The PDK used here is IHP SG13G2 with a modified .lib file: the timing, capacitance and power values were changed, while the .lef, .gds and wire RC files are unchanged. All results below are for the modified .lib, and differ from what the original PDK gives.

File: src/rtl/div_calculate.sv
// div_calculate: multi-cycle 32-bit restoring divider for DIV/DIVU (quotient -> Lo, remainder -> Hi)
//   clk       : rising-edge clock
//   reset     : asynchronous active-low reset
//   start     : request a divide, sampled only when idle
//   is_signed : 1 = DIV (two's complement), 0 = DIVU
//   dividend  : rs operand, latched on an accepted start
//   divisor   : rt operand, latched on an accepted start
//   busy      : high while an operation is in flight
//   done      : one-cycle pulse when q/r are valid
//   q         : quotient
//   r         : remainder
module div_calculate (
   input  logic        clk,
   input  logic        reset,
   input  logic        start,
   input  logic        is_signed,
   input  logic [31:0] dividend,
   input  logic [31:0] divisor,
   output logic        busy,
   output logic        done,
   output logic [31:0] q,
   output logic [31:0] r
);
   typedef enum logic [1:0] {IDLE, CALC, FIX} state_t;
   state_t      state_q;
   logic        neg_a_q, neg_b_q;
   logic [31:0] dvs_q, quo_q, quo_d;
   logic [32:0] rem_q, rem_d, sh;
   logic [33:0] diff;
   logic [4:0]  cnt_q;
   // one restoring step: shift {rem, quo} left, trial-subtract, keep if no borrow
   always_comb begin
      sh    = {rem_q[31:0], quo_q[31]};
      diff  = {1'b0, sh} - {2'b0, dvs_q};
      rem_d = diff[33] ? sh : diff[32:0];
      quo_d = {quo_q[30:0], ~diff[33]};
   end
   always_ff @(posedge clk or negedge reset)
      if (!reset) begin
         state_q <= IDLE;
         neg_a_q <= 1'b0;
         neg_b_q <= 1'b0;
         dvs_q   <= '0;
         quo_q   <= '0;
         rem_q   <= '0;
         cnt_q   <= '0;
         busy    <= 1'b0;
         done    <= 1'b0;
         q       <= '0;
         r       <= '0;
      end else begin
         done <= 1'b0;
         case (state_q)
            IDLE: if (start) begin
               neg_a_q <= is_signed & dividend[31];
               neg_b_q <= is_signed & divisor[31];
               quo_q   <= (is_signed & dividend[31]) ? -dividend : dividend;
               dvs_q   <= (is_signed & divisor[31]) ? -divisor : divisor;
               rem_q   <= '0;
               cnt_q   <= '0;
               busy    <= 1'b1;
               state_q <= CALC;
            end
            CALC: begin
               rem_q   <= rem_d;
               quo_q   <= quo_d;
               cnt_q   <= cnt_q + 5'd1;
               state_q <= (cnt_q == 5'd31) ? FIX : CALC;
            end
            FIX: begin
               // a zero divisor keeps the all-ones quotient; undoing the dividend
               // magnitude on the remainder returns the raw dividend
               q       <= ((neg_a_q ^ neg_b_q) && dvs_q != '0) ? -quo_q : quo_q;
               r       <= neg_a_q ? -rem_q[31:0] : rem_q[31:0];
               done    <= 1'b1;
               busy    <= 1'b0;
               state_q <= IDLE;
            end
            default: state_q <= IDLE;
         endcase
      end
endmodule
File: config.mk
export PLATFORM = ihp-sg13g2
export DESIGN_NAME = div_calculate
export DESIGN_NICKNAME = d
export VERILOG_FILES = /design/src/rtl/div_calculate.sv
export SDC_FILE = /design/constraint.sdc
export NUM_CORES = 1
export LEC_CHECK = 0
export BUFFER_PORTS_ARGS = -buffer_cell sg13g2_buf_2
export CAP_MARGIN = 0
export CORE_ASPECT_RATIO = 0.6
export CORE_MARGIN = 22
export CORE_UTILIZATION = 45
export DETAILED_ROUTE_END_ITERATION = 10
export GPL_TIMING_DRIVEN = 0
export LIB_FILES = /design/modified/sg13g2_stdcell_typ_1p20V_25C.lib
export PLACE_DENSITY = 0.63
export SLEW_MARGIN = 20
export SYNTH_ARGS = -nofsm -noshare
export SYNTH_HDL_FRONTEND = slang
export SYNTH_SLANG_ARGS = --single-unit
File: constraint.sdc
create_clock -name clk -period 3.59 [get_ports clk]
set_input_delay 0.359 -clock clk [delete_from_list [all_inputs] [get_ports clk]]
set_output_delay 0.359 -clock clk [all_outputs]
set_load 0.01 [all_outputs]
File: ihp-sg13g2_excerpts/config.mk
# Some lines of ihp-sg13g2/config.mk
# The design's config.mk overrides what is set with ?=.
export DONT_USE_CELLS += \
sg13g2_lgcp_1 \
sg13g2_sighold \
sg13g2_slgcp_1 \
sg13g2_dfrbp_2
export IO_PLACER_V ?= Metal2
export IO_PLACER_H ?= Metal3
export MIN_ROUTING_LAYER    ?= Metal2
export MAX_ROUTING_LAYER    ?= Metal5
File: ihp-sg13g2_excerpts/tech.lef
# Some lines of ihp-sg13g2/lef/sg13g2_tech.lef
LAYER Metal2
  TYPE ROUTING ;
  DIRECTION VERTICAL ;
  PITCH 0.48 ;
  WIDTH 0.20 ;
END Metal2
LAYER Metal3
  TYPE ROUTING ;
  DIRECTION HORIZONTAL ;
  PITCH 0.42 ;
  WIDTH 0.20 ;
END Metal3
LAYER Metal4
  TYPE ROUTING ;
  DIRECTION VERTICAL ;
  PITCH 0.48 ;
  WIDTH 0.20 ;
END Metal4
LAYER Metal5
  TYPE ROUTING ;
  DIRECTION HORIZONTAL ;
  PITCH 0.42 ;
  WIDTH 0.20 ;
END Metal5
# Some lines of ihp-sg13g2/lef/sg13g2_stdcell.lef
SITE CoreSite
  CLASS CORE ;
  SIZE 0.48 BY 3.78 ;
END CoreSite
File: ihp-sg13g2_excerpts/setRC.tcl
# Some lines of ihp-sg13g2/setRC.tcl
# Resistance in kohm and capacitance in pF, per um of wire. Final timing uses extracted values instead.
set_layer_rc -layer Metal2 -resistance 2.53519E-03 -capacitance 1.69121E-04
set_layer_rc -layer Metal3 -resistance 1.54329E-03 -capacitance 1.82832E-04
set_layer_rc -layer Metal4 -resistance 6.31424E-04 -capacitance 1.66454E-04
set_layer_rc -layer Metal5 -resistance 6.84051E-04 -capacitance 8.57431E-05
set_wire_rc -signal -resistance 2.07259E-03 -capacitance 1.73072E-04
set_wire_rc -clock -resistance 2.48603E-03 -capacitance 1.44812E-04
File: ihp-sg13g2_excerpts/modified/cells.lib
/* Modified .lib (not the original IHP SG13G2 values) */
/* Excerpt of the modified library that the flow read. Cells: for some kinds of gate, the type with
   the most total area after synthesis (run 1). Some cells of the worst setup path after synthesis
   (run 1) are included. Delay tables are given for some arcs of that path, cut to the rows and
   columns near its slews and loads. Of an arc's conditions, only those that set its delay on the
   path are kept. Further tables are examples, with their first few index points only. Other cells,
   attributes and tables are omitted. */
/* /design/modified/sg13g2_stdcell_typ_1p20V_25C.lib (modified) */
library (sg13g2_stdcell_typ_1p20V_25C) {
  delay_model : table_lookup;
  capacitive_load_unit (1,pf);
  leakage_power_unit : "1pW";
  time_unit : "1ns";
  voltage_unit : "1V";
  input_threshold_pct_fall : 50;
  input_threshold_pct_rise : 50;
  nom_voltage : 1.2;
  output_threshold_pct_fall : 50;
  output_threshold_pct_rise : 50;
  slew_lower_threshold_pct_fall : 20;
  slew_lower_threshold_pct_rise : 20;
  slew_upper_threshold_pct_fall : 80;
  slew_upper_threshold_pct_rise : 80;
  power_lut_template (POWER_7x7ds1) {
    variable_1 : input_transition_time;
    variable_2 : total_output_net_capacitance;
  }
  lu_table_template (TIMING_DELAY_7x7ds1) {
    variable_1 : input_net_transition;
    variable_2 : total_output_net_capacitance;
  }
  power_lut_template (passive_POWER_7x1ds1) {
    variable_1 : input_transition_time;
  }
  cell (sg13g2_a21oi_1) {
    area : 9.072;
    cell_leakage_power : 226.664;
    pin (Y) {
      direction : "output";
      function : "!((A1*A2)+B1)";
    }
    pin (A1) {
      direction : "input";
      capacitance : 0.00198919;
    }
    pin (A2) {
      direction : "input";
      capacitance : 0.00201266;
    }
    pin (B1) {
      direction : "input";
      capacitance : 0.00189967;
    }
  }
  cell (sg13g2_a221oi_1) {
    area : 14.5152;
    pin (Y) {
      direction : "output";
      function : "!((A1*A2)+(B1*B2)+C1)";
      timing () {
        related_pin : "B2";
        timing_sense : negative_unate;
        timing_type : combinational;
        when : "(A1 * !A2 * B1 * !C1)";
        cell_rise (TIMING_DELAY_7x7ds1) {
          index_1 ("0.0186, 0.0966, 0.174");
          index_2 ("0.001, 0.0234");
          values ( \
            "0.116996, 0.334521", \
            "0.148531, 0.367973", \
            "0.171663, 0.397132" \
          );
        }
      }
    }
    pin (A1) {
      direction : "input";
      capacitance : 0.00195792;
    }
    pin (A2) {
      direction : "input";
      capacitance : 0.00198163;
    }
    pin (B1) {
      direction : "input";
      capacitance : 0.00193019;
    }
    pin (B2) {
      direction : "input";
      capacitance : 0.00199359;
    }
    pin (C1) {
      direction : "input";
      capacitance : 0.00188489;
    }
  }
  cell (sg13g2_and2_1) {
    area : 9.072;
    cell_leakage_power : 243.57;
    pin (X) {
      direction : "output";
      function : "(A*B)";
      timing () {
        related_pin : "A";
        timing_sense : positive_unate;
        timing_type : combinational;
        cell_fall (TIMING_DELAY_7x7ds1) {
          index_1 ("0.0186, 0.0966, 0.174");
          index_2 ("0.001, 0.0234, 0.039");
          values ( \
            "0.0563805, 0.112298, 0.147222", \
            "0.0899375, 0.147249, 0.182314", \
            "0.110853, 0.169767, 0.205039" \
          );
        }
      }
    }
    pin (A) {
      direction : "input";
      capacitance : 0.00226288;
    }
    pin (B) {
      direction : "input";
      capacitance : 0.00225715;
    }
  }
  cell (sg13g2_buf_1) {
    area : 7.2576;
    cell_leakage_power : 140.103;
    pin (X) {
      direction : "output";
      function : "A";
    }
    pin (A) {
      direction : "input";
      capacitance : 0.00185598;
    }
  }
  cell (sg13g2_buf_8) {
    area : 23.5872;
    pin (X) {
      direction : "output";
      function : "A";
      timing () {
        related_pin : "A";
        timing_sense : positive_unate;
        timing_type : combinational;
        cell_fall (TIMING_DELAY_7x7ds1) {
          index_1 ("0.0186, 0.0966");
          index_2 ("0.001, 0.1872, 0.312");
          values ( \
            "0.0674537, 0.137585, 0.175803", \
            "0.107212, 0.178638, 0.21692" \
          );
        }
      }
    }
    pin (A) {
      direction : "input";
      capacitance : 0.00702394;
    }
  }
  cell (sg13g2_dfrbpq_1) {
    area : 48.9888;
    cell_leakage_power : 719.828;
    pin (Q) {
      direction : "output";
      function : "IQ";
      timing () {
        related_pin : "CLK";
        timing_sense : non_unate;
        timing_type : rising_edge;
        cell_fall (TIMING_DELAY_7x7ds1) {
          index_1 ("0.0186, 0.0966");
          index_2 ("0.001, 0.0234, 0.039");
          values ( \
            "0.135771, 0.184024, 0.214483", \
            "0.168867, 0.217231, 0.247811" \
          );
        }
      }
    }
    pin (CLK) {
      direction : "input";
      capacitance : 0.00213265;
      internal_power () {
        rise_power (passive_POWER_7x1ds1) {
          index_1 ("0.0186, 0.0966, 0.174");
          values ( \
            "0.0148027, 0.0142851, 0.0143204" \
          );
        }
      }
    }
    pin (D) {
      direction : "input";
      capacitance : 0.00109311;
    }
    pin (RESET_B) {
      direction : "input";
      capacitance : 0.00391673;
    }
    ff (IQ,IQN) {
      clear : "RESET_B'";
      clocked_on : "CLK";
      next_state : "D";
    }
  }
  cell (sg13g2_inv_1) {
    area : 5.4432;
    cell_leakage_power : 85.6844;
    pin (Y) {
      direction : "output";
      function : "!(A)";
      timing () {
        related_pin : "A";
        timing_sense : negative_unate;
        timing_type : combinational;
        cell_rise (TIMING_DELAY_7x7ds1) {
          index_1 ("0.0186, 0.0966");
          index_2 ("0.001, 0.0234");
          values ( \
            "0.0141896, 0.0585789", \
            "0.027485, 0.0878915" \
          );
        }
      }
    }
    pin (A) {
      direction : "input";
      capacitance : 0.00212191;
    }
  }
  cell (sg13g2_mux2_1) {
    area : 18.144;
    cell_leakage_power : 295.607;
    pin (X) {
      direction : "output";
      function : "(!S*A0)+(S*A1)";
      timing () {
        related_pin : "A0";
        timing_sense : positive_unate;
        timing_type : combinational;
        cell_rise (TIMING_DELAY_7x7ds1) {
          index_1 ("0.0186, 0.0966, 0.174");
          index_2 ("0.001, 0.0234");
          values ( \
            "0.0489904, 0.092782", \
            "0.0710123, 0.11501", \
            "0.0859981, 0.13055" \
          );
        }
      }
    }
    pin (A0) {
      direction : "input";
      capacitance : 0.00219663;
    }
    pin (A1) {
      direction : "input";
      capacitance : 0.00227884;
    }
    pin (S) {
      direction : "input";
      capacitance : 0.00398974;
    }
  }
  cell (sg13g2_nand2_1) {
    area : 7.2576;
    cell_leakage_power : 164.116;
    pin (Y) {
      direction : "output";
      function : "!(A*B)";
      internal_power () {
        related_pin : "B";
        rise_power (POWER_7x7ds1) {
          index_1 ("0.0186, 0.0966");
          index_2 ("0.001, 0.0234, 0.039");
          values ( \
            "0.00303068, 0.0032599, 0.00322156", \
            "0.00279366, 0.0030484, 0.00305648" \
          );
        }
      }
    }
    pin (A) {
      direction : "input";
      capacitance : 0.00187585;
    }
    pin (B) {
      direction : "input";
      capacitance : 0.00193578;
    }
  }
  cell (sg13g2_nand4_1) {
    area : 10.8864;
    pin (Y) {
      direction : "output";
      function : "!(A*B*C*D)";
      timing () {
        related_pin : "B";
        timing_sense : negative_unate;
        timing_type : combinational;
        cell_rise (TIMING_DELAY_7x7ds1) {
          index_1 ("0.0186, 0.0966, 0.174");
          index_2 ("0.001, 0.0234, 0.039");
          values ( \
            "0.0221828, 0.0672063, 0.0979622", \
            "0.0425198, 0.0981021, 0.129622", \
            "0.0538344, 0.123168, 0.157919" \
          );
        }
      }
    }
    pin (A) {
      direction : "input";
      capacitance : 0.00186617;
    }
    pin (B) {
      direction : "input";
      capacitance : 0.00195672;
    }
    pin (C) {
      direction : "input";
      capacitance : 0.0019689;
    }
    pin (D) {
      direction : "input";
      capacitance : 0.00194957;
    }
  }
  cell (sg13g2_nor2_1) {
    area : 7.2576;
    cell_leakage_power : 87.8989;
    pin (Y) {
      direction : "output";
      function : "!(A+B)";
    }
    pin (A) {
      direction : "input";
      capacitance : 0.00276702;
    }
    pin (B) {
      direction : "input";
      capacitance : 0.00265634;
    }
  }
  cell (sg13g2_nor2b_2) {
    area : 12.7008;
    pin (Y) {
      direction : "output";
      function : "!(A+!B_N)";
      timing () {
        related_pin : "B_N";
        timing_sense : positive_unate;
        timing_type : combinational;
        cell_fall (TIMING_DELAY_7x7ds1) {
          index_1 ("0.0186, 0.0966");
          index_2 ("0.001, 0.0468");
          values ( \
            "0.0553392, 0.102524", \
            "0.0844036, 0.132417" \
          );
        }
      }
    }
    pin (A) {
      direction : "input";
      capacitance : 0.0051612;
    }
    pin (B_N) {
      direction : "input";
      capacitance : 0.00243923;
    }
  }
  cell (sg13g2_o21ai_1) {
    area : 9.072;
    cell_leakage_power : 173.497;
    pin (Y) {
      direction : "output";
      function : "!((A1+A2)*B1)";
      timing () {
        related_pin : "A1";
        timing_sense : negative_unate;
        timing_type : combinational;
        cell_rise (TIMING_DELAY_7x7ds1) {
          index_1 ("0.0186, 0.0966");
          index_2 ("0.001, 0.0234, 0.039");
          values ( \
            "0.0648363, 0.216918, 0.321054", \
            "0.0924879, 0.248351, 0.352762" \
          );
        }
      }
      internal_power () {
        related_pin : "B1";
        rise_power (POWER_7x7ds1) {
          index_1 ("0.0186, 0.0966");
          index_2 ("0.001, 0.0234");
          values ( \
            "0.0025029, 0.00326191", \
            "0.00227624, 0.00291308" \
          );
        }
      }
    }
    pin (A1) {
      direction : "input";
      capacitance : 0.00262981;
    }
    pin (A2) {
      direction : "input";
      capacitance : 0.00260567;
    }
    pin (B1) {
      direction : "input";
      capacitance : 0.00250351;
    }
  }
  cell (sg13g2_or4_1) {
    area : 14.5152;
    cell_leakage_power : 232.084;
    pin (X) {
      direction : "output";
      function : "(A+B+C+D)";
      timing () {
        related_pin : "C";
        timing_sense : positive_unate;
        timing_type : combinational;
        cell_fall (TIMING_DELAY_7x7ds1) {
          index_1 ("0.0186, 0.0966");
          index_2 ("0.001, 0.0234");
          values ( \
            "0.191174, 0.290809", \
            "0.220645, 0.321014" \
          );
        }
      }
    }
    pin (A) {
      direction : "input";
      capacitance : 0.00256197;
    }
    pin (B) {
      direction : "input";
      capacitance : 0.00247218;
    }
    pin (C) {
      direction : "input";
      capacitance : 0.00243975;
    }
    pin (D) {
      direction : "input";
      capacitance : 0.00235847;
    }
  }
  cell (sg13g2_xnor2_1) {
    area : 14.5152;
    cell_leakage_power : 399.272;
    pin (Y) {
      direction : "output";
      function : "!(A^B)";
      timing () {
        related_pin : "A";
        timing_sense : non_unate;
        timing_type : combinational;
        cell_rise (TIMING_DELAY_7x7ds1) {
          index_1 ("0.0186, 0.0966");
          index_2 ("0.001, 0.0234");
          values ( \
            "0.0331816, 0.113713", \
            "0.0499821, 0.133336" \
          );
        }
      }
    }
    pin (A) {
      direction : "input";
      capacitance : 0.00432878;
    }
    pin (B) {
      direction : "input";
      capacitance : 0.003918;
    }
  }
}
# results with the modified .lib
After elaboration in Yosys (flattened, before gate mapping)

Index checks and enable logic that the tools add are counted.

Register bits: 171
Input port bits: 68
Logic and storage cells: 50

Add/subtract/negate cells: 6
Equality and inequality tests: 4
Mux-type cells: 17
Bitwise logic cells: 4
Reductions and logical operators: 8

Operator list:

| kind                                                             | count |
|---|---|
| 32-bit two-way mux                                               | 7 |
| 32-bit negator                                                   | 4 |
| 32-bit case mux with 2 select lines                              | 2 |
| 33-bit by 32-bit subtractor with 34-bit output                   | 1 |
| 32-bit nonzero test                                              | 1 |
| 5-bit case mux with 2 select lines                               | 1 |
| 2-bit AND reduction                                              | 3 |
| 5-bit by 1-bit adder with 5-bit output (second input constant)   | 1 |
| 5-bit == test (second input constant)                            | 1 |
| 5-bit two-way mux                                                | 1 |
| 2-bit two-way mux                                                | 2 |
| 2-bit case mux with 2 select lines                               | 1 |
| 2-bit nonzero test                                               | 2 |
| 1-bit AND                                                        | 2 |
| 2-bit by 1-bit == test with 1-bit output (second input constant) | 1 |
| 2-bit == test (second input constant)                            | 1 |
| 2-bit logical NOT                                                | 1 |
| 1-bit two-way mux                                                | 2 |
| 2-bit != test (second input constant)                            | 1 |
| 1-bit case mux with 2 select lines                               | 1 |
| 1-bit logical AND                                                | 1 |
| 1-bit inverter                                                   | 1 |
| 1-bit XOR                                                        | 1 |

Depth between registers and ports, before layout

Gate-level depths: netlist (run 1).

Depth in word-level cells: 4
Mapped depth: 19
Mapped depth without buffers: 11

Least setup slack after synthesis (run 1)

Ideal clock, no wire load.

Path type: register to register
From: register dvs_q[0]
To: register rem_q[27]
Arrival time: 1.848 ns
Data required time: 3.486 ns
Setup slack: 1.638 ns
Cell stages (with the launch flop): 18
Clock period less this slack: 1.952 ns
Cells stage by stage: dfrbpq_1 > buf_8 > nor2b_2 > a221oi_1 > a22oi_1 > buf_2 > a21o_1 > a21o_1 > a21o_1 > buf_4 > and2_1 > a221oi_1 > buf_8 > nor2_2 > buf_16 > buf_16 > or4_1 > nand4_1

Word-level cells in the longest chain between the ends: 3

RTL lines:

| item                                           | RTL line | text |
|---|---|---|
| start, declared                                | 27       | `logic [31:0] dvs_q, quo_q, quo_d;` |
| start signal, assigned                         | 58       | `dvs_q <= (is_signed & divisor[31]) ? -divisor : divisor;` |
| 33-bit by 32-bit subtractor with 34-bit output | 34       | `diff = {1'b0, sh} - {2'b0, dvs_q};` |
| 32-bit two-way mux                             | 35       | `rem_d = diff[33] ? sh : diff[32:0];` |
| 32-bit case mux with 2 select lines            | 53       | `case (state_q)` |
| end signal, assigned                           | 65       | `rem_q <= rem_d;` |
| end, declared                                  | 28       | `logic [32:0] rem_q, rem_d, sh;` |

No other way between the ends.
A chain may end at the register's enable or synchronous reset.

Worst setup path after layout (run 1)

From: register rem_q[3]
To: register rem_q[29]

Word-level cells in the longest chain between the ends: 3

RTL lines:

| item                                           | RTL line |
|---|---|
| 33-bit by 32-bit subtractor with 34-bit output | 34 |
| 32-bit two-way mux                             | 35 |
| 32-bit case mux with 2 select lines            | 53 |

No other way between the ends.

The excerpt's cells in the synthesized netlist (run 1)

Instances and area:

| cell                          | count | total area (um^2) |
|---|---|---|
| dfrbpq_1                      | 171   | 8,377.1 |
| o21ai_1                       | 184   | 1,669.2 |
| nand2_1                       | 216   | 1,567.6 |
| xnor2_1                       | 90    | 1,306.4 |
| buf_1                         | 124   | 899.9 |
| nor2_1                        | 85    | 616.9 |
| a21oi_1                       | 55    | 499.0 |
| or4_1                         | 34    | 493.5 |
| a221oi_1                      | 23    | 333.8 |
| inv_1                         | 56    | 304.8 |
| nand4_1                       | 28    | 304.8 |
| and2_1                        | 20    | 181.4 |
| mux2_1                        | 7     | 127.0 |
| buf_8                         | 5     | 117.9 |
| nor2b_2                       | 1     | 12.7 |
| types not in the excerpt (20) | 390   | 4,387.8 |
| all cells                     | 1,489 | 21,200.0 |

Worst setup path after synthesis (run 1), arc by arc

Ideal clock, no wire load.

Path type: register to register
Launch clock arrival: 0.0000 ns

Arcs:

| cell     | arc    | edge in and out | slew at the input (ns) | fanout | load (pF) | arc delay (ns) |
|---|---|---|---|---|---|---|
| dfrbpq_1 | CLK->Q | rise->fall      | 0.0000                 | 1      | 0.0069    | 0.1406 |
| buf_8    | A->X   | fall->fall      | 0.0277                 | 6      | 0.0136    | 0.0768 |
| nor2b_2  | B_N->Y | fall->fall      | 0.0225                 | 3      | 0.0083    | 0.0644 |
| a221oi_1 | B2->Y  | fall->rise      | 0.0243                 | 1      | 0.0021    | 0.1300 |
| a22oi_1  | B1->Y  | rise->fall      | 0.1051                 | 1      | 0.0021    | 0.0786 |
| buf_2    | A->X   | fall->fall      | 0.0543                 | 4      | 0.0085    | 0.0940 |
| a21o_1   | A2->X  | fall->fall      | 0.0298                 | 3      | 0.0057    | 0.1291 |
| a21o_1   | A1->X  | fall->fall      | 0.0386                 | 3      | 0.0060    | 0.1242 |
| a21o_1   | A2->X  | fall->fall      | 0.0398                 | 1      | 0.0029    | 0.1248 |
| buf_4    | A->X   | fall->fall      | 0.0300                 | 6      | 0.0121    | 0.0809 |
| and2_1   | A->X   | fall->fall      | 0.0266                 | 2      | 0.0040    | 0.0673 |
| a221oi_1 | A1->Y  | fall->rise      | 0.0244                 | 1      | 0.0071    | 0.1787 |
| buf_8    | A->X   | rise->rise      | 0.1720                 | 10     | 0.0296    | 0.1383 |
| nor2_2   | A->Y   | rise->fall      | 0.0376                 | 1      | 0.0138    | 0.0375 |
| buf_16   | A->X   | fall->fall      | 0.0281                 | 10     | 0.0466    | 0.0810 |
| buf_16   | A->X   | fall->fall      | 0.0267                 | 10     | 0.0249    | 0.0762 |
| or4_1    | C->X   | fall->fall      | 0.0224                 | 1      | 0.0019    | 0.1966 |
| nand4_1  | B->Y   | fall->rise      | 0.0444                 | 1      | 0.0011    | 0.0291 |

Arrival time: 1.8481 ns
Data required time: 3.4857 ns
Setup slack: 1.6376 ns

# results with the modified .lib
==> key figures, run 1 <==
Floorplan
  • Core Region: 46500 um2
  • IO Pins: 134
  • Die width: 324 um
  • FP Rows: 44
  • Initial Util: 45.6%
  • Well Taps: 0
  • Die area: 68800 um2
  • Die Y: 212 um

Routing
  • WL final: 56.7 mm
  • Wire per inst: 31.7 um
  • Drt pass-1 iters: 5
  • Residual DRC: 0
  • Via count: 11.2k
  • Post-DRT Antenna Nets: 0
  • Via/cell ratio: 6.28
  • Violation count after the first detailed-routing iteration: 550

GRT
  • Grt Metal4 use: 0.132%
  • GRT busiest layer: Metal3
  • Metal3 usage: 21.3%
  • Initial antenna violation count: 0
  • First-pass GRT wire length: 83.9 mm
  • Total global routing overflow: 0
  • Largest net degree at the start of global routing: 17
  • Vias in the first global route: 11.5k
  • GR Metal2 Demand/Resource: 20.8%
  • Tot GR Track Use: 10.7%

Logic synthesis
  • Mapped Cells: 1489
  • Top cell type's share of synthesized area: 39.5%
  • Synth area leaders: dfrbpq_1, o21ai_1, nand2_1
  • Synth Register Bits: 171
  • Net Count, Synth: 1557
  • Syn Area/Cell: 14.2 um2
  • Register area share after synthesis: 39.5%
  • Synth area leader: dfrbpq_1
  • YS warnings: 1
  • Distinct cells, synth: 35
  • Area of the mapped netlist: 21200 um2

Clocking
  • CTS H-tree lvls: 5
  • Clock Sinks: 171
  • CTS Buf Count: 49
  • Max Root-Sink Buffers: 3
  • Worst-path clk slew: 0.02 ns
  • TritonCTS clock tree: built
  • Skew-Pair Late Insertion Delay: 0.30 ns
  • # hold bufs at CTS: 0
  • Clock root cell: buf_16
  • Post-cts resize count: 0
  • Post-CTS setup buffer count: 0

Worst setup path
  • CP startpoint: rem_q[3]$_DFFE_PN0P_
  • Reg2Reg Depth: 22
  • Crit path to: rem_q[29]$_DFFE_PN0P_
  • CP endpoint kind: flip-flop
  • Critical Path AT: 3.57 ns
  • Reg2reg setup slack: 0.20 ns
  • Critical path peak fanout: 8
  • Worst r2r dst: rem_q[29]$_DFFE_PN0P_
  • Critical Path Start Type: flip-flop
  • Data required time of the worst path: 3.78 ns
  • Reg2Reg Launch Point: rem_q[3]$_DFFE_PN0P_
  • Kind of critical path: flip-flop to flip-flop

Power and ir drop
  • Comb pwr share: 40.8%
  • Pwr dens: 484 nW/um2
  • Seq pwr share: 40.0%
  • Power Total: 0.0123 W
  • Switching Share: 26.9%
  • Worst IR drop on VDD: 12.4 mV
  • P_sw: 0.00332 W
  • Int Power: 0.00902 W
  • Clock group share of total power: 19.2%
  • Cell leakage power: 2820 nW

Layout
  • Number of fill cells: 2596
  • Layout area overhead: 20.3%
  • Number of diodes: 0
  • Share of cells above drive strength 1: 12.9%
  • NumNets Final: 1847

Place
  • I/O Buffers: 131
  • GP Congestion: 0.532
  • Post-detail-place hpwl: 46.2 mm

STA
  • Final setup fails: 0
  • Final worst-path cycle share: 94.4%
  • Normalized max-slew margin: 86.6%
  • Clock skew: 0.00782 ns
  • Least-Margin Pin Slew: 0.336 ns
  • Final TNS setup: 0 ns
  • Pins over their fanout limit: 1
  • Min Clock Period, post-route: 3.39 ns
  • Max-slew violation count: 0
  • Final hold vios: 0
  • Unrepaired setup endpoints after global routing: no
  • Fmax: 295 MHz

Job
  • Maxcap violations: 0

Status
  • Failing checks: fanout limit
  • Run status: finished with violations

Worst hold path
  • Tightest Hold Check Type: flip-flop to flip-flop
  • Hold_sp: r[6]$_DFFE_PN0P_
## cells in the final DEF, fill, tap and decap left out, drive strengths merged, types with 20 or more instances in the layout
master	netlist	layout
o21ai	184	184
nand4	28	28
nor2b	33	33
nand2b	39	39
dfrbpq	171	171
and2	20	20
nor4	21	21
buf	158	457
a221oi	23	23
a22oi	33	33
a21o	21	21
nor3	36	36
xor2	74	74
a21oi	55	55
nand2	217	217
nor2	86	86
or4	34	34
nand3	56	56
xnor2	90	90
inv	57	57
## state kept, by name, indices dropped and copies added, names as in the netlist
register and flops:
cnt_q 5, quo_q 32, neg_a_q 1, state_q 2
dvs_q 32, q 32, busy 1, neg_b_q 1
r 32, done 1, rem_q 32
## area by class of cell
class                      instances  area (um2)  share of cell area [%]
multi-input combinational       1103       11100                    43.5
sequential                       171        8380                    32.9
inverter                          57         312                    1.22
timing repair buffer             239        1970                    7.74
clock buffer                      60        2320                    9.11
buffer                           158        1430                    5.60
## worst max-delay path, cell delays in order, from the launching register on
cell and delay (ns):
dfrbpq_1 0.16, buf_8 0.08, buf_1 0.16, nand2b_1 0.08, a21oi_1 0.08, or4_1 0.23, a21o_1 0.18, a21o_1 0.17
a21o_1 0.15, buf_4 0.10, and2_1 0.08, a221oi_1 0.21, buf_8 0.14, buf_1 0.23, nor2_2 0.09, buf_16 0.09
buf_1 0.24, buf_16 0.16, buf_1 0.17, buf_4 0.14, buf_1 0.18, nand3_1 0.07, nand4_1 0.08
## how the worst min path moves through the flow
stage                                  endpoint  slack, ns  cells past startpoint
after floorplan             neg_b_q$_DFFE_PN0P_       0.22                      2
after global placement         r[0]$_DFFE_PN0P_       0.22                      2
after detailed placement       r[6]$_DFFE_PN0P_       0.23                      2
after CTS                 dvs_q[31]$_DFFE_PN0P_       0.20                      3
after global routing      dvs_q[31]$_DFFE_PN0P_       0.20                      3
final                          r[6]$_DFFE_PN0P_       0.23                      2
## kinds of logic after synthesis
group,after synthesis,share of synthesized area [%]
buf+inv,215,8.21
mux,7,0.599
flops,171,39.5
compound gates,316,14.7
xor+xnor,164,11.2
simple gates,616,25.7
## power by group through the flow
| stage | combinational, W | clock [W] | sequential (W) |
|---|---|---|---|
| floorplan | 0.00367 | 0 | 0.00491 |
| global placement | 0.00467 | 0 | 0.00497 |
| detailed placement | 0.00493 | 0 | 0.00497 |
| CTS | 0.00495 | 0.00237 | 0.00494 |
| global route | 0.00545 | 0.00247 | 0.00498 |
| finish | 0.00504 | 0.00237 | 0.00494 |
## per-layer routing
metal	wire [um]	share of wire, %
Metal5	319	0.56
Metal4	1490	2.6
Metal3	30900	54
Metal2	24000	42
## Yosys cell counts
cell type,count
buf_16,3
nand2_2,1
a22oi_1,33
mux2_1,7
buf_8,5
buf_4,7
nand2_1,216
or4_1,34
nor3_1,36
a21oi_1,55
inv_1,56
nor4_1,19
nor2_1,85
nor2_2,1
and2_1,20
a21o_1,21
buf_2,19
inv_2,1
nor4_2,2
dfrbpq_1,171
and3_1,9
nand4_1,28
and4_1,3
nor2b_2,1
or2_1,19
nand3_1,56
nand3b_1,8
o21ai_1,184
xnor2_1,90
a221oi_1,23
buf_1,124
or3_1,7
nand2b_1,39
xor2_1,74
nor2b_1,32
## stage by stage
stage	setup slack [ns]	cells	util [%]	area [um2]	hold WS, ns
finish	0.202	1788	54.8	25500	0.228
floorplan	1.64	1489	-	21200	0.222
CTS	0.234	1788	54.8	25500	0.204
global route	0.0142	1788	54.8	25500	0.201
detailed placement	0.244	1728	49.8	23200	0.227
global placement	1.04	1620	48.1	22400	0.224
Power figures use the tool's default switching activity.
==> run 2: changes to the inputs <==
- PLACE_DENSITY: 0.63 -> 0.66
- clock period: 3.59 -> 3 ns (I/O delays scaled with it)
# results with the modified .lib
==> key figures, run 2 (synthesis results as in run 1) <==
Status
  • Run status: finished with violations
  • Failing checks: fanout limit

GRT
  • Vias in the first global route: 11.4k (-0.87%)
  • Tot GR Track Use: 10.5% (-0.16 points)
  • Initial antenna violation count: 0 (unchanged)
  • Largest net degree at the start of global routing: 17 (unchanged)
  • First-pass GRT wire length: 83.1 mm (-0.94%)
  • Total global routing overflow: 0 (unchanged)

Worst setup path
  • Critical-path top delay cell: or4_1
  • Data required time of the worst path: 3.18 ns (-0.60 ns)
  • CP endpoint kind: flip-flop
  • CP dominant cell by count: buf_4
  • Critical path peak fanout: 8 (unchanged)
  • Kind of critical path: flip-flop to flip-flop
  • Critical Path Start Type: flip-flop
  • CP cell instances: buf_8 > buf_2 > nand2b_1 > a21oi_1 > or4_1 > a21o_1 > a21o_1 > a21o_1 > buf_4 > and2_1 > a221oi_1 > buf_8 > buf_4 > nor2_2 > buf_16 > buf_4 > buf_16 > buf_4 > buf_4 > buf_2 > nand3_1 > nand4_1
  • Critical Path AT: 3.02 ns (-0.55 ns)
  • Slowest cell delay on critical path: 0.24 ns (about the same)

Routing
  • WL final: 56.2 mm (-0.96%)
  • Wire per inst: 31.3 um (-1.2%)
  • Drt pass-1 iters: 5 (unchanged)
  • Via/cell ratio: 6.33 (+0.72%)
  • Residual DRC: 0 (unchanged)
  • Violation count after the first detailed-routing iteration: 616 (+12%)
  • Via count: 11.3k (+0.94%)
  • Metal4 wire length: 1.58 mm (+5.9%)
  • Wire length on Metal2: 24.4 mm (+1.9%)
  • Post-DRT Antenna Nets: 0 (unchanged)
  • DR WL Metal3: 30.0 mm (-2.8%)

Floorplan
  • IO Pins: 134 (unchanged)
  • Die width: 324 um (unchanged)
  • Die area: 68800 um2 (unchanged)
  • Die Y: 212 um (unchanged)
  • FP Rows: 44 (unchanged)
  • Well Taps: 0 (unchanged)
  • Initial Util: 45.6% (unchanged)
  • Core Region: 46500 um2 (unchanged)

STA
  • Normalized max-slew margin: 87.7% (+1.1 points)
  • Least-Margin Pin Slew: 0.309 ns (-0.0271 ns)
  • Final setup fails: 0 (unchanged)
  • Final worst-path cycle share: 94.7% (+0.33 points)
  • Fmax: 352 MHz (+19%)
  • Clock skew: 0.00542 ns (-0.00240 ns)
  • Hold Slack: 0.180 ns (-0.0478 ns)
  • Pins over their fanout limit: 1 (unchanged)
  • Final hold vios: 0 (unchanged)
  • Min Clock Period, post-route: 2.84 ns (-0.547 ns)
  • Fin worst setup slack: 0.159 ns (-0.0430 ns)
  • Max-slew violation count: 0 (unchanged)

Place
  • Post-detail-place hpwl: 45.8 mm (-0.96%)
  • I/O Buffers: 131 (unchanged)
  • Inst Count DP: 1729 (+0.058%)
  • GP Congestion: 0.532 (about the same)
  • Setup WS pre-CTS: -0.299 ns (-0.543 ns)

Power and ir drop
  • Pwr dens: 581 nW/um2 (+20%)
  • Worst IR drop on VDD: 21.1 mV (+70%)
  • Cell leakage power: 2790 nW (-1.2%)

Clocking
  • Max Root-Sink Buffers: 3 (unchanged)
  • Skew-Pair Late Insertion Delay: 0.30 ns (about the same)
  • CTS H-tree lvls: 5 (unchanged)
  • TritonCTS clock tree: built
  • Clock Sinks: 171 (unchanged)
  • CTS Buf Count: 49 (unchanged)
  • Clock root cell: buf_16
  • Worst-path clk slew: 0.02 ns (about the same)

Layout
  • Final Non-Filler Cells: 1792 (+0.22%)
  • Share of cells above drive strength 1: 13.3% (+0.42 points)
  • Final Core Density: 54.9% (+0.14 points)
  • Commonest non-fill, non-tap cell in the layout: buf_1
  • Number of fill cells: 2641 (+1.7%)
  • Number of diodes: 0 (unchanged)
  • Layout area overhead: 20.6%
  • NumNets Final: 1851 (+0.22%)
  • Leading cell types in the layout, fill and taps excluded: buf_1, nand2_1, o21ai_1, dfrbpq_1, buf_2

Worst hold path
  • Tightest Hold Check Type: input pin to flip-flop

Job
  • Maxcap violations: 0 (unchanged)
-- run 2: changes by cell type in the layout (fill, tap and decap cells not counted) --
cell	delta
buf_1	-4
buf_2	+4
buf_4	+4
-- run 2: metrics by stage --
stage	total power, W	cell area (um2)	setup TNS (ns)
global route	0.0155	25600	-0.00175
global placement	0.0115	22400	0
detailed placement	0.0118	23200	-4.70
floorplan	0.0103	21200	0
finish	0.0149	25600	0
CTS	0.0147	25500	0
-- run 2: routing by layer --
| layer | global-route usage [%] | vias up | share of wire, % |
|---|---|---|---|
| Metal1 | - | 5762 | - |
| Metal2 | 21.2 | 5226 | 44 |
| Metal3 | 20.7 | 338 | 53 |
| Metal4 | 0.0441 | 15 | 2.8 |
| Metal5 | 0 | - | 0.17 |
-- run 2: power breakdown --
group	total, W	switching (W)	internal, W
Combinational	0.00612	0.00298	0.00314
Clock	0.00282	0.000797	0.00202
Sequential	0.00592	0.000229	0.00569
-- run 2: worst paths after layout --
| kind | to | depth (start not counted) | start | slack (ns) |
|---|---|---|---|---|
| worst max-delay path | rem_q[24]$_DFFE_PN0P_ | 22 | rem_q[3]$_DFFE_PN0P_ | 0.16 |
| worst min-delay path | quo_q[21]$_DFFE_PN0P_ | 4 | dividend[21] | 0.18 |
| worst max register to register | rem_q[24]$_DFFE_PN0P_ | 22 | rem_q[3]$_DFFE_PN0P_ | 0.16 |
| worst min register to register | r[7]$_DFFE_PN0P_ | 2 | r[7]$_DFFE_PN0P_ | 0.23 |
| max in group asynchronous | dvs_q[8]$_DFFE_PN0P_ | 7 | reset | 1.39 |
| min in group asynchronous | rem_q[9]$_DFFE_PN0P_ | 3 | reset | 0.58 |
-- run 2: final cells by class --
cell class | instances | area [um2] | area share (%)
sequential | 171 | 8380 | 32.8
inverter | 57 | 312 | 1.22
multi-input combinational | 1103 | 11100 | 43.4
clock buffer | 60 | 2320 | 9.09
timing repair buffer | 243 | 2040 | 7.97
buffer | 158 | 1430 | 5.59
-- run 2: worst max-delay path: cells and delay by family, from the launching register on --
kind	cells	cell delay [ns]
AND/OR/NAND/NOR	6	0.59
buffers and inverters	11	1.22
flip-flops	1	0.16
AO/OA/AOI/OAI	5	0.79
-- run 2: what timing repair did --
action / 4_1_cts / 5_1_grt
setup buffers: 0 / 3
endpoints found under the setup margin: 21 / 18
pin swaps: 1 / 1
gates resized for setup: 7 / 5
hold buffers: 0 / 0
==> run 3: changes to the inputs <==
- PLACE_DENSITY: 0.66 -> 0.67
# results with the modified .lib
==> key figures, run 3 (synthesis results as in run 1) <==
Worst hold path
  • Tightest Hold Check Type: input pin to flip-flop
  • Hold_sp: dividend[31]

Power and ir drop
  • Cell leakage power: 2790 nW (about the same)
  • Seq pwr share: 40.0% (+0.2 points)
  • Comb pwr share: 41.0% (-0.2 points)
  • Pwr dens: 579 nW/um2 (-0.44%)
  • Int Power: 0.0109 W (about the same)
  • P_sw: 0.00394 W (-1.7%)
  • Worst IR drop on VDD: 12.5 mV (-41%)
  • Clock group share of total power: 19.0% (about the same)
  • Switching Share: 26.7% (-0.34 points)

STA
  • Fin worst setup slack: 0.131 ns (-0.0274 ns)
  • Min Clock Period, post-route: 2.87 ns (+0.0274 ns)
  • Final hold vios: 0 (unchanged)
  • Unrepaired setup endpoints after global routing: no
  • Final TNS setup: 0 ns (unchanged)
  • Least-Margin Pin Slew: 0.333 ns (+0.0236 ns)
  • Normalized max-slew margin: 86.7% (-0.94 points)
  • Final setup fails: 0 (unchanged)
  • Final worst-path cycle share: 95.6% (+0.91 points)
  • Pins over their fanout limit: 1 (unchanged)
  • Max-slew violation count: 0 (unchanged)
  • Clock skew: 0.0252 ns (+0.0198 ns)
  • Fmax: 349 MHz (-0.96%)

GRT
  • Total global routing overflow: 0 (unchanged)
  • First-pass GRT wire length: 83.1 mm (unchanged)
  • Largest net degree at the start of global routing: 17 (unchanged)
  • Tot GR Track Use: 10.5% (about the same)
  • Vias in the first global route: 11.5k (+0.69%)
  • Initial antenna violation count: 0 (unchanged)

Routing
  • Residual DRC: 0 (unchanged)
  • Post-DRT Antenna Nets: 0 (unchanged)
  • Violation count after the first detailed-routing iteration: 608 (-1.3%)
  • Via/cell ratio: 6.34 (+0.18%)
  • WL final: 56.0 mm (-0.33%)
  • Drt pass-1 iters: 5 (unchanged)
  • Wire per inst: 31.3 um (-0.22%)
  • Via count: 11.3k (+0.071%)

Place
  • Setup WS pre-CTS: -0.305 ns (-0.00573 ns)
  • Area after DPL: 23200 um2 (unchanged)
  • Post-detail-place hpwl: 45.5 mm (-0.56%)
  • GP Congestion: 0.531 (-0.26%)
  • I/O Buffers: 131 (unchanged)

Job
  • Maxcap violations: 0 (unchanged)

Clocking
  • CTS Buf Count: 49 (unchanged)
  • TritonCTS clock tree: built
  • Worst-path clk slew: 0.02 ns (about the same)
  • Clock root cell: buf_16
  • Clock Sinks: 171 (unchanged)
  • CTS H-tree lvls: 5 (unchanged)
  • Skew-Pair Late Insertion Delay: 0.31 ns (about the same)
  • Max Root-Sink Buffers: 3 (unchanged)

Worst setup path
  • Slowest cell delay on critical path: 0.27 ns (+0.03 ns)
  • Reg2Reg Launch Point: rem_q[18]$_DFFE_PN0P_
  • Critical path peak fanout: 8 (unchanged)
  • Kind of critical path: flip-flop to flip-flop
  • CP cell instances: buf_4 > buf_1 > nand2b_1 > buf_2 > and4_1 > and2_1 > a221oi_1 > buf_2 > o21ai_1 > nand3b_1 > buf_2 > and2_1 > a221oi_1 > buf_8 > buf_4 > nor2_2 > buf_16 > buf_4 > buf_16 > buf_1 > or4_1 > nand3_1
  • Critical Path AT: 3.08 ns (+0.06 ns)
  • WP buf/inv: 11 (unchanged)
  • Worst path top cell family by delay: buffers and inverters
  • CP endpoint kind: flip-flop
  • Data required time of the worst path: 3.21 ns (+0.03 ns)
  • Critical-path top delay cell: or4_1
  • Critical Path Start Type: flip-flop
  • CP startpoint: rem_q[18]$_DFFE_PN0P_

Layout
  • Layout area overhead: 20.6% (about the same)
  • Storage cell area: 8380 um2 (unchanged)
  • Fin area: 25600 um2 (about the same)
  • NumNets Final: 1849 (-0.11%)
  • Leading cell types in the layout, fill and taps excluded: buf_1, nand2_1, o21ai_1, dfrbpq_1, buf_2
  • Number of diodes: 0 (unchanged)
  • Share of cells above drive strength 1: 13.4% (+0.071 points)
  • Commonest non-fill, non-tap cell in the layout: buf_1
  • Number of fill cells: 2649 (+0.30%)
  • Multi-input gate area: 11100 um2 (about the same)

Status
  • Failing checks: fanout limit
  • Run status: finished with violations

Floorplan
  • Initial Util: 45.6% (unchanged)
  • Die area: 68800 um2 (unchanged)
  • IO Pins: 134 (unchanged)
  • Die width: 324 um (unchanged)
  • FP Rows: 44 (unchanged)
  • Die Y: 212 um (unchanged)
  • Well Taps: 0 (unchanged)
  • Core Region: 46500 um2 (unchanged)
-- run 3: cell count changes in the layout (fill, tap and decap cells not counted), sizes merged --
cell,before,now
buf,461,459
-- run 3: power by group through the flow --
stage / combinational (W) / clock, W / sequential (W)
finish: 0.00606 / 0.00282 / 0.00592
global route: 0.00656 / 0.00293 / 0.00597
CTS: 0.00591 / 0.00282 / 0.00591
detailed placement: 0.00586 / 0 / 0.00594
global placement: 0.00557 / 0 / 0.00595
floorplan: 0.00440 / 0 / 0.00587
-- run 3: area by class of cell --
class                      count  share of cell area, %
inverter                      57                   1.22
timing repair buffer         241                   7.95
sequential                   171                   32.8
multi-input combinational   1103                   43.4
clock buffer                  60                   9.08
buffer                       158                   5.59
-- run 3: metal layers --
layer	vias to the layer above	wire (um)	GRT usage [%]
Metal5	-	168	0.0935
Metal3	303	30000	20.5
Metal2	5278	24100	21.2
Metal4	6	1720	0.101
Metal1	5762	-	-
-- run 3: worst reg2reg max path: cells and delay by family (launching register included) --
| kind | cells | stage delay, ns |
|---|---|---|
| flip-flops | 1 | 0.15 |
| AND/OR/NAND/NOR | 8 | 0.86 |
| AO/OA/AOI/OAI | 3 | 0.36 |
| buffers and inverters | 11 | 1.41 |
-- run 3: worst paths after layout --
| kind | slack [ns] | end | cells after the start |
|---|---|---|---|
| max in group asynchronous | 1.62 | dvs_q[10]$_DFFE_PN0P_ | 6 |
| min | 0.17 | quo_q[31]$_DFFE_PN0P_ | 3 |
| max reg2reg | 0.13 | rem_q[6]$_DFFE_PN0P_ | 22 |
| min reg2reg | 0.23 | q[16]$_DFFE_PN0P_ | 2 |
| min in group asynchronous | 0.52 | quo_q[27]$_DFFE_PN0P_ | 3 |
| max | 0.13 | rem_q[6]$_DFFE_PN0P_ | 22 |
-- run 3: what timing repair did --
action / 4_1_cts / 5_1_grt
setup endpoints to repair: 21 / 20
cloned: 0 / 0
hold buffers: 0 / 0
setup buffers: 0 / 1
resized for setup: 7 / 8
pin swaps: 0 / 1
-- run 3: stage by stage --
step,hold WS [ns],cells,utilization (%),power [W]
after floorplan,0.222,1489,-,0.0103
after global placement,0.225,1620,48.1,0.0115
after detailed placement,0.228,1729,49.8,0.0118
after CTS,0.148,1789,54.8,0.0146
after global routing,0.0836,1790,54.9,0.0155
final,0.168,1790,54.9,0.0148
